--- config.mk ---
export PLATFORM = ihp-sg13g2
export DESIGN_NAME = volume_multi
export DESIGN_NICKNAME = d
export VERILOG_FILES = /design/src/rtl/volume_multi.sv
export SDC_FILE = /design/constraint.sdc
export NUM_CORES = 1
export LEC_CHECK = 0
export BUFFER_PORTS_ARGS = -buffer_cell sg13g2_buf_2
export CAP_MARGIN = 20
export CORE_AREA = 24 24 166 169
export DETAILED_ROUTE_END_ITERATION = 7
export DIE_AREA = 0 0 190 193
export GPL_TIMING_DRIVEN = 0
export PLACE_DENSITY = 0.82
export SLEW_MARGIN = 20
export SYNTH_ARGS = -nofsm -noshare
export SYNTH_HDL_FRONTEND = slang
export SYNTH_SLANG_ARGS = --single-unit
--- constraint.sdc ---
create_clock -name clk_i -period 1.69 [get_ports clk_i]
set_input_delay 0.169 -clock clk_i [delete_from_list [all_inputs] [get_ports clk_i]]
set_output_delay 0.169 -clock clk_i [all_outputs]
set_load 0.05 [all_outputs]
--- src/rtl/volume_multi.sv ---
// -----------------------------------------------------------------------------
// volume_multi
//
// Multi-channel volume control. Each channel owns a requested attenuation
// (target) and the attenuation actually applied to samples (applied), both
// expressed as an arithmetic right-shift count. Louder/quieter buttons move
// the target one step per rising edge. The applied value ramps one step
// toward the target per accepted sample, so level changes are spread over
// the sample stream instead of producing a single jump.
//
// Samples flow through a single output register with a valid/ready
// handshake: one cycle of latency, and one beat per cycle when the
// downstream stage keeps ready_i high.
//
// Ports
//   clk_i     in   1                           sole clock, rising edge
//   reset_i   in   1                           synchronous, active-high reset
//   sound_i   in   channels_p*width_p          packed signed samples,
//                                              channel c at [c*width_p +: width_p]
//   valid_i   in   1                           sound_i beat valid
//   ready_o   out  1                           block can accept a beat
//   up_i      in   channels_p                  per-channel louder request
//   down_i    in   channels_p                  per-channel quieter request
//   mute_i    in   channels_p                  per-channel mute level
//   sound_o   out  channels_p*width_p          attenuated samples, same packing
//   valid_o   out  1                           sound_o beat valid
//   ready_i   in   1                           downstream accepts the beat
//   atten_o   out  channels_p*$clog2(width_p)  per-channel applied attenuation
// -----------------------------------------------------------------------------
module volume_multi #(
  parameter int width_p       = 24,
  parameter int channels_p    = 2,
  parameter int min_atten_p   = 1,
  parameter int max_atten_p   = 7,
  parameter int reset_atten_p = 1
) (
  input  logic                                  clk_i,
  input  logic                                  reset_i,
  input  logic [channels_p*width_p-1:0]         sound_i,
  input  logic                                  valid_i,
  output logic                                  ready_o,
  input  logic [channels_p-1:0]                 up_i,
  input  logic [channels_p-1:0]                 down_i,
  input  logic [channels_p-1:0]                 mute_i,
  output logic [channels_p*width_p-1:0]         sound_o,
  output logic                                  valid_o,
  input  logic                                  ready_i,
  output logic [channels_p*$clog2(width_p)-1:0] atten_o
);

  localparam int AW = $clog2(width_p);

  localparam logic [AW-1:0] MIN_A   = AW'(min_atten_p);
  localparam logic [AW-1:0] MAX_A   = AW'(max_atten_p);
  localparam logic [AW-1:0] RESET_A = AW'(reset_atten_p);

  // ---------------------------------------------------------------------------
  // Arithmetic helpers
  // ---------------------------------------------------------------------------

  // Sign-preserving attenuation: arithmetic shift rounds toward minus infinity.
  function automatic logic signed [width_p-1:0] atten_shift(
    input logic signed [width_p-1:0] sample,
    input logic        [AW-1:0]      shift
  );
    return sample >>> shift;
  endfunction

  function automatic logic [AW-1:0] sat_inc(input logic [AW-1:0] a);
    return (a >= MAX_A) ? MAX_A : a + AW'(1);
  endfunction

  function automatic logic [AW-1:0] sat_dec(input logic [AW-1:0] a);
    return (a <= MIN_A) ? MIN_A : a - AW'(1);
  endfunction

  // Simultaneous up/down edges cancel out.
  function automatic logic [AW-1:0] next_target(
    input logic [AW-1:0] t,
    input logic          up_rise,
    input logic          dn_rise
  );
    logic [AW-1:0] n;
    n = t;
    if (up_rise && !dn_rise)      n = sat_dec(t);
    else if (dn_rise && !up_rise) n = sat_inc(t);
    return n;
  endfunction

  // One step of the ramp; target is always in range so no saturation needed.
  function automatic logic [AW-1:0] step_toward(
    input logic [AW-1:0] cur,
    input logic [AW-1:0] tgt
  );
    logic [AW-1:0] n;
    n = cur;
    if (cur < tgt)      n = cur + AW'(1);
    else if (cur > tgt) n = cur - AW'(1);
    return n;
  endfunction

  // ---------------------------------------------------------------------------
  // Stage p0: input handshake
  // ---------------------------------------------------------------------------
  logic r_vld_p1;
  logic w_accept_p0;

  // The output register frees up either when empty or when draining this cycle.
  assign ready_o     = ~r_vld_p1 | ready_i;
  assign w_accept_p0 = valid_i & ready_o;

  // ---------------------------------------------------------------------------
  // Stage p1: output register valid
  // ---------------------------------------------------------------------------
  always_ff @(posedge clk_i) begin
    if (reset_i) begin
      r_vld_p1 <= 1'b0;
    end else if (w_accept_p0) begin
      r_vld_p1 <= 1'b1;
    end else if (ready_i) begin
      r_vld_p1 <= 1'b0;
    end
  end

  assign valid_o = r_vld_p1;

  // ---------------------------------------------------------------------------
  // Per-channel volume state and sample datapath
  // ---------------------------------------------------------------------------
  for (genvar c = 0; c < channels_p; c++) begin : g_ch
    logic                      r_up_d;
    logic                      r_dn_d;
    logic [AW-1:0]             r_target;
    logic [AW-1:0]             r_applied;
    logic signed [width_p-1:0] r_sound_p1;

    logic                      w_up_rise;
    logic                      w_dn_rise;
    logic signed [width_p-1:0] w_sample_p0;

    assign w_sample_p0 = sound_i[c*width_p +: width_p];
    assign w_up_rise   = up_i[c]   & ~r_up_d;
    assign w_dn_rise   = down_i[c] & ~r_dn_d;

    // Button edge history and target attenuation run every cycle,
    // independent of sample flow.
    always_ff @(posedge clk_i) begin
      if (reset_i) begin
        r_up_d   <= 1'b0;
        r_dn_d   <= 1'b0;
        r_target <= RESET_A;
      end else begin
        r_up_d   <= up_i[c];
        r_dn_d   <= down_i[c];
        r_target <= next_target(r_target, w_up_rise, w_dn_rise);
      end
    end

    // Stage p0 -> p1: the beat is shifted by the applied value before it
    // steps, so each beat reflects the attenuation in force when it arrived.
    always_ff @(posedge clk_i) begin
      if (reset_i) begin
        r_applied  <= RESET_A;
        r_sound_p1 <= '0;
      end else if (w_accept_p0) begin
        r_applied  <= step_toward(r_applied, r_target);
        r_sound_p1 <= mute_i[c] ? '0 : atten_shift(w_sample_p0, r_applied);
      end
    end

    assign sound_o[c*width_p +: width_p] = r_sound_p1;
    assign atten_o[c*AW +: AW]           = r_applied;
  end

endmodule

==> results_dict.tcl, run 1 <==
set metrics [dict create \
    post-route-util_pct 73.0 \
    critical_path_class "reg2reg" \
    ys_ff_latch 73 \
    rr_startpoint "g_ch[0].r_applied[0]" \
    drv_slew 0 \
    status "finished, violations left" \
    die_area_sq_um 36700 \
    timing.fmax_ghz 0.621 \
    yosys.area_share.simple_pct 19.4 \
    final_cell_mix "buf_2, mux2_1, dfrbpq_1, tiehi, nor2_1" \
    synth_compound_area_share_pct 14.6 \
    min_path_type "in2reg" \
    core_sq_um 19800 \
    synth_top_area_share_pct 30.8 \
    arrival_ns 1.79 \
    finalSetupViolCount 0 \
    port_buffers 115 \
    metal3_length_um 13000 \
    cp-end-kind "flip-flop" \
    max_slew_margin_pct 86.4 \
    whs_path_depth 2 \
    drv_fanout 1 \
    r2r_cells 10 \
    htree_levels 4 \
    clockRootBuffer "buf_8" \
    rows 37 \
    antenna_cells 0 \
    vias 6390 \
    synthTopCellsByArea "dfrbpq_1, mux4_1, mux2_1" \
    skew_ns 0.00933 \
    die_y_um 193 \
    postCtsHoldBufs 0 \
    p_total_mw 8.76 \
    insertion_delay_ns 0.29 \
    violations "fanout limit" \
    required_ns 1.87 \
    hold_end "g_ch[1].r_dn_d" \
    firstDrtPassIters 5 \
    numCtsBuffers 17 \
    path_max_fanout 8 \
    yosysUniqueCellTypes 34 \
    cts_sinks 73 \
    p_leak_nw 437 \
    start_util_pct 58.6 \
    die_w_um 190 \
    ant_nets 0 \
    grt_util_all_layers_pct 10.3 \
    drive_above_1_share_pct 20.1 \
    drt-vias-per-instance 6.31 \
    synthXorXnorAreaFrac_pct 0.750 \
    grt_pass1_vias 6418 \
    maxCapViolations 0 \
    hpwl_um 23200 \
    io_pins 118 \
    grt_overflow_total 0 \
    ys_seq_area_share_pct 30.8 \
    cts_tree "done" \
    grt_pass1_wl_um 43700 \
    placed_cell_area_sq_um 13600 \
    synthToLayoutAreaGrowth_pct 24.5 \
    tightest_slew_ns 0.340 \
    r2r_end "g_ch[0].r_sound_p1[0]" \
    synth_mux_area_share_pct 26.6 \
    period_minus_slack_ns 1.61 \
    p_per_area_nw_per_um2 606 \
    fin_nets 1065 \
    avgSynthCellArea_sq_um 15.6 \
    wl_um 28500 \
    worstHoldStart "down_i[1]" \
    reg2reg_slack_ns 0.08 \
    synthCells 743 \
    n_tap_cell 0 \
    grt_max_degree 17 \
    gp_congestion 0.550 \
    wl_per_cell_um 28.1 \
    hold_viol 0 \
    synth_ff_type "dfrbpq_1" \
    wl_metal4_um 1320 \
    synth_top_area_cell "dfrbpq_1" \
    layout_commonest_cell "buf_2" \
    synth_comb_area_leader "multiplexers" \
    cts_buffer_depth 2 \
    fin_crit_sh_pct 95.2 \
    rsz0062_at_grt "no" \
    clk_pin_slew_worst_paths_ns 0.03 \
    wl_metal2_um 14100 \
    drc 0 \
    drtIter0Drc 540 \
    critPathLaunchType "flip-flop" \
    syn_area_sq_um 11600 \
    final_cell_area_sq_um 14500 \
    irDropWorstVdd_mv 37.9 \
    setup-tns-final_ns 0 \
    yosys_warnings 1 \
    antenna_found_initial 0 \
]
-- stage by stage --
stage / instances / hold slack, ns / worst slack, ns
2_1_floorplan: 815 / 0.259 / 0.147
3_3_place_gp: 930 / 0.271 / 0.285
3_5_place_dp: 988 / 0.275 / -0.212
4_1_cts: 1012 / 0.0270 / 0.000684
5_1_grt: 1012 / 0.0227 / 0.0103
6_report: 1012 / 0.0391 / 0.0807
-- worst max-delay path: stages, from the launching register on --
cell and delay (ns):
dfrbpq_1 0.19, buf_8 0.09, buf_4 0.08, buf_2 0.14, inv_2 0.13, buf_4 0.14, buf_2 0.15, mux2_1 0.23
mux4_1 0.23, a22oi_1 0.09, inv_1 0.04
-- synth_stat cells, types with 15 or more instances --
cell and number:
mux2_1 84, dfrbpq_1 73, nor2_1 71, a21oi_1 70, o21ai_1 64, nand2_1 53, mux4_1 41, nand2b_1 32
buf_1 31, nor3_1 31, a22oi_1 28, nor2b_1 25, inv_1 24, buf_2 19, buf_4 15
-- sequential cells by signal (all words and copies together) (netlist names) --
| signal | count |
|---|---|
| g_ch.r_up_d | 2 |
| g_ch.r_target | 10 |
| valid_o | 1 |
| g_ch.r_dn_d | 2 |
| g_ch.r_sound_p1 | 48 |
| g_ch.r_applied | 10 |
-- logic make-up after synthesis --
kind of cell,Yosys count
buf+inv,97
mux,125
flops,73
xor+xnor,6
simple gates,266
other cells,1
compound gates,175
-- routing by layer --
metal,GRT usage [%],vias up,part of all wire [%]
Metal3,16.8,206,46
Metal4,0.0494,4,4.6
Metal2,25.3,2961,50
Metal1,-,3219,-
Metal5,0,-,0.070
-- where the power goes --
part | total [mW] | internal (mW) | switching (mW)
combinational | 4.01 | 1.96 | 2.05
sequential | 2.70 | 2.63 | 0.0771
clock | 2.05 | 1.43 | 0.620
-- worst max-delay path by stage --
stage                         start  slack, ns                    end
2_1_floorplan               valid_o       0.15   g_ch[0].r_applied[2]
3_5_place_dp   g_ch[1].r_applied[1]      -0.21  g_ch[1].r_sound_p1[5]
4_1_cts        g_ch[1].r_applied[0]     0.0007  g_ch[1].r_sound_p1[3]
5_1_grt        g_ch[0].r_applied[0]       0.01  g_ch[0].r_sound_p1[0]
3_3_place_gp   g_ch[0].r_applied[1]       0.29  g_ch[0].r_sound_p1[6]
6_report       g_ch[0].r_applied[0]       0.08  g_ch[0].r_sound_p1[0]
-- final cells by class --
cell class | instances | area, sq um
buffer | 71 | 757
fill | 898 | 5350
timing repair buffer | 173 | 1520
inverter | 26 | 152
clock buffer | 17 | 749
multi-input combinational | 572 | 7130
sequential | 73 | 3580
tie | 73 | 530
clock inverter | 7 | 38.1
-- timing repair --
item	4_1_cts	5_1_grt
setup endpoints to repair	36	36
resized for setup	9	19
setup buffers	0	0
No activity file was read; power rests on OpenSTA's default activity.
==> run 2, diff against run 1 <==
--- a/config.mk
+++ b/config.mk
@@ -5,7 +5,7 @@
 export SDC_FILE = /design/constraint.sdc
 export NUM_CORES = 1
 export LEC_CHECK = 0
-export BUFFER_PORTS_ARGS = -buffer_cell sg13g2_buf_2
+export BUFFER_PORTS_ARGS = -buffer_cell sg13g2_buf_4
 export CAP_MARGIN = 20
 export CORE_AREA = 24 24 166 169
 export DETAILED_ROUTE_END_ITERATION = 7
==> constraint.sdc (replaced) <==
create_clock -name clk_i -period 1.51 [get_ports clk_i]
set_input_delay 0.151 -clock clk_i [delete_from_list [all_inputs] [get_ports clk_i]]
set_output_delay 0.151 -clock clk_i [all_outputs]
set_load 0.05 [all_outputs]
==> results_dict.tcl, run 2 (synthesis results as in run 1) <==
set metrics [dict create \
    antenna_cells 0 \
    hold_viol 0 \
    postCtsHoldBufs 0 \
    final_cell_mix "buf_4, mux2_1, tiehi" \
    firstDrtPassIters 5 \
    critical_path_class "reg2reg" \
    grt_overflow_total 0 \
    vias 6902 \
    crit_slowest_cell "mux2_1" \
    port_buffers 115 \
    path_max_fanout 8 \
    die_y_um 193 \
    whs_path_depth 2 \
    gp_congestion 0.546 \
    drive_above_1_share_pct 22.9 \
    grt_util_all_layers_pct 11.2 \
    wl_per_cell_um 30.5 \
    violations "fanout limit, setup timing" \
    post-place-ws_ns -0.417 \
    crit_top_cell "buf_4" \
    fill_cells 784 \
    r2r_cells 10 \
    layout_commonest_cell "buf_4" \
    drc 0 \
    tightest_slew_ns 0.343 \
    drv_fanout 1 \
    ant_nets 0 \
    numCtsBuffers 17 \
    drv_slew 0 \
    insertion_delay_ns 0.30 \
    max_slew_margin_pct 86.3 \
    clockRootBuffer "buf_8" \
    wl_um 31500 \
    p_per_area_nw_per_um2 669 \
    placed_cell_area_sq_um 14200 \
    die_w_um 190 \
    min_path_type "in2reg" \
    status "finished, violations left" \
    fin_crit_sh_pct 102 \
    irDropWorstVdd_mv 15.9 \
    core_sq_um 19800 \
    drt-vias-per-instance 6.69 \
    n_tap_cell 0 \
    cts_buffer_depth 2 \
    p_leak_nw 406 \
    antenna_found_initial 0 \
    grt_pass1_vias 6498 \
    cts_sinks 73 \
    drtIter0Drc 668 \
    setup-tns-final_ns -0.0344 \
    finalSetupViolCount 1 \
    io_pins 118 \
    top_register "g_ch.r_sound_p1" \
    cp-end-kind "flip-flop" \
    start_util_pct 58.6 \
    period_minus_slack_ns 1.54 \
    critPathLaunchType "flip-flop" \
    cp_cell_sequence "buf_4 > buf_4 > xnor2_1 > nand4_1 > o21ai_1 > buf_2 > buf_4 > nor4_1 > a21oi_1 > mux2_1" \
    hpwl_um 24800 \
    cts_tree "done" \
    top_regs "g_ch.r_sound_p1 (48), g_ch.r_applied (10), g_ch.r_target (10)" \
    htree_levels 4 \
    required_ns 1.68 \
    stdcell_count 1032 \
    p_total_mw 10.4 \
    post-route-util_pct 78.8 \
    finalHoldWorstSlack_ns 0.0131 \
    clk_pin_slew_worst_paths_ns 0.03 \
    slowest_delay_ns 0.20 \
    rows 37 \
    timing.fmax_ghz 0.648 \
    arrival_ns 1.72 \
    grt_pass1_wl_um 46500 \
    die_area_sq_um 36700 \
    grt_max_degree 17 \
    synthToLayoutAreaGrowth_pct 34.4 \
    maxCapViolations 0 \
    largest_register_ffs 48 \
    skew_ns 0.00887 \
    placed_cells 988 \
    fin_nets 1077 \
    timing.final.ws_setup_ns -0.0344 \
    final_cell_area_sq_um 15600 \
]
run 2: cell count changes in the layout (fill, tap and decap cells not counted), sizes merged:
cell  previous run  this run
buf            261       281
run 2: where the power goes:
part / switching (mW) / internal (mW)
clock network: 0.717 / 1.66
registers: 0.107 / 2.94
logic: 2.46 / 2.55
total: 3.28 / 7.15
run 2: cell type report:
class / count / area, sq um / area share (%)
buffer: 71 / 802 / 5.14
clock buffer: 25 / 807 / 5.18
clock inverter: 7 / 38.1 / 0.244
inverter: 26 / 160 / 1.02
multi-input combinational: 572 / 7190 / 46.1
sequential: 73 / 3580 / 23.0
tie: 73 / 530 / 3.40
timing repair buffer: 185 / 2490 / 15.9
run 2: final timing paths:
kind	startpoint	end	slack, ns
min reg2reg	g_ch[0].r_sound_p1[12]	g_ch[0].r_sound_p1[12]	0.28
max	g_ch[0].r_applied[2]	g_ch[0].r_applied[2]	-0.03
min	down_i[1]	g_ch[1].r_dn_d	0.01
max reg2reg	g_ch[0].r_applied[2]	g_ch[0].r_applied[2]	-0.03
run 2: repair_timing:
| action | in CTS | in global routing |
|---|---|---|
| gates resized for setup | 49 | 47 |
| pin swaps | 2 | 9 |
| setup buffers | 3 | 9 |
| endpoints found under the setup margin | 51 | 52 |
run 2: routing by layer:
metal	up-vias	wire length, um	global-route usage, %
Metal1	3264	-	-
Metal2	3228	15600	29.0
Metal3	406	13600	16.8
Metal4	4	2360	0.321
Metal5	-	8	0
run 2: worst max-delay path, delay by kind of cell, from the launching register on:
kind | cells | cell delay, ns
xor+xnor | 1 | 0.11
compound gates | 2 | 0.25
buf+inv | 4 | 0.46
mux | 1 | 0.20
simple gates | 2 | 0.22
flops | 1 | 0.19
==> run 3, diff against run 2 <==
--- a/config.mk
+++ b/config.mk
@@ -8,10 +8,13 @@
 export BUFFER_PORTS_ARGS = -buffer_cell sg13g2_buf_4
 export CAP_MARGIN = 20
 export CORE_AREA = 24 24 166 169
+export CTS_CLUSTER_SIZE = 7
 export DETAILED_ROUTE_END_ITERATION = 7
 export DIE_AREA = 0 0 190 193
+export GPL_ROUTABILITY_DRIVEN = 0
 export GPL_TIMING_DRIVEN = 0
 export PLACE_DENSITY = 0.82
+export RECOVER_POWER = 100
 export SLEW_MARGIN = 20
 export SYNTH_ARGS = -nofsm -noshare
 export SYNTH_HDL_FRONTEND = slang
==> results_dict.tcl, run 3 (synthesis results as in run 1) <==
set metrics [dict create \
    wl_metal4_um 2230 \
    top_regs "g_ch.r_sound_p1 (48), g_ch.r_applied (10), g_ch.r_target (10)" \
    largest_register_ffs 48 \
    start_util_pct 58.6 \
    grt_overflow_total 0 \
    rows 37 \
    die_y_um 193 \
    crit_buf_inv 4 \
    firstDrtPassIters 5 \
    insertion_delay_ns 0.30 \
    final_cell_mix "buf_1, mux2_1, buf_4" \
    finalSetupViolCount 1 \
    metal3_length_um 13500 \
    top_register "g_ch.r_sound_p1" \
    cts_sinks 73 \
    wl_per_cell_um 30.5 \
    crit_slowest_cell "mux2_1" \
    p_per_area_nw_per_um2 678 \
    violations "fanout limit, setup timing" \
    crit_family "buffers and inverters" \
    arrival_ns 1.72 \
    maxCapViolations 0 \
    antenna_found_initial 0 \
    fin_crit_sh_pct 103 \
    critical_path_class "reg2reg" \
    cts_tree "done" \
    wl_um 31500 \
    cts_buffer_depth 2 \
    layout_commonest_cell "buf_1" \
    final_cell_area_sq_um 15200 \
    antenna_cells 0 \
    io_pins 118 \
    synthToLayoutAreaGrowth_pct 30.5 \
    period_minus_slack_ns 1.55 \
    drv_fanout 1 \
    drt-vias-per-instance 6.64 \
    post-place-ws_ns -0.417 \
    required_ns 1.68 \
    hpwl_um 24800 \
    die_w_um 190 \
    port_buffers 115 \
    n_tap_cell 0 \
    max_slew_margin_pct 86.4 \
    setup-tns-final_ns -0.0378 \
    wl_metal2_um 15700 \
    die_area_sq_um 36700 \
    postCtsHoldBufs 0 \
    ant_nets 0 \
    placed_cell_area_sq_um 14200 \
    hold_viol 0 \
    placed_cells 988 \
    htree_levels 4 \
    timing.fmax_ghz 0.646 \
    critPathLaunchType "flip-flop" \
    numCtsBuffers 17 \
    fin_nets 1077 \
    core_sq_um 19800 \
    cp-end-kind "flip-flop" \
    min_path_type "in2reg" \
    p_leak_nw 415 \
    grt_max_degree 17 \
    stdcell_count 1032 \
    p_total_mw 10.3 \
    clockRootBuffer "buf_8" \
    crit_top_cell "buf_4" \
    status "finished, violations left" \
    slowest_delay_ns 0.20 \
    grt_pass1_wl_um 46500 \
    skew_ns 0.00734 \
    drc 0 \
    drtIter0Drc 652 \
    top_layer "Metal5" \
    drive_above_1_share_pct 16.9 \
    irDropWorstVdd_mv 15.9 \
    cp_cell_sequence "buf_4 > buf_4 > xnor2_1 > nand4_1 > o21ai_1 > buf_2 > buf_4 > nor4_1 > a21oi_1 > mux2_1" \
    drv_slew 0 \
    vias 6857 \
    grt_pass1_vias 6498 \
    fill_cells 841 \
    clk_pin_slew_worst_paths_ns 0.03 \
    path_max_fanout 8 \
    tightest_slew_ns 0.341 \
    grt_util_all_layers_pct 11.2 \
    timing.final.ws_setup_ns -0.0378 \
]
[run 3: cell types whose count changed in the layout (fill, tap and decap cells not counted)]
cell | before | now
buf_1 | 71 | 133
buf_4 | 141 | 80
buf_2 | 32 | 31
[run 3: routing by layer]
metal / vias to the layer above / track usage [%]
Metal5: - / 0
Metal4: 5 / 0.321
Metal3: 384 / 16.8
Metal2: 3203 / 29.0
Metal1: 3265 / -
[run 3: what timing repair did]
| item | CTS | global route |
|---|---|---|
| setup endpoints to repair | 51 | 52 |
| gates resized for setup | 49 | 47 |
| pin swaps | 2 | 9 |
| gates cloned | 0 | 0 |
| setup buffers | 3 | 9 |
[run 3: power by group]
part	switching, mW	internal, mW
registers	0.0955	2.94
clock network	0.719	1.66
logic	2.46	2.41
total	3.27	7.01
[run 3: worst paths after layout]
path / startpoint / to / slack [ns] / cells after the start
worst max-delay path: g_ch[0].r_applied[2] / g_ch[0].r_applied[2] / -0.04 / 10
worst min-delay path: down_i[1] / g_ch[1].r_dn_d / 0.01 / 2
worst max register to register: g_ch[0].r_applied[2] / g_ch[0].r_applied[2] / -0.04 / 10
worst min register to register: g_ch[0].r_sound_p1[12] / g_ch[0].r_sound_p1[12] / 0.28 / 2
[run 3: through the flow]
| step | hold WS [ns] | util (%) |
|---|---|---|
| 3_5_place_dp | 0.284 | 71.8 |
| 5_1_grt | 0.000221 | 76.5 |
| 4_1_cts | 0.00159 | 77.1 |
| 2_1_floorplan | 0.241 | - |
| 3_3_place_gp | 0.274 | 69.7 |
| 6_report | 0.0133 | 76.5 |
[run 3: layout make-up]
type                            instances  area [sq um]  area share (%)
Buffer                                 71           800            5.28
Clock inverter                          7          38.1           0.251
Sequential cell                        73          3580            23.6
Timing Repair Buffer                  185          2040            13.5
Tie cell                               73           530            3.50
Clock buffer                           25           807            5.33
Inverter                               26           160            1.05
Multi-Input combinational cell        572          7190            47.5
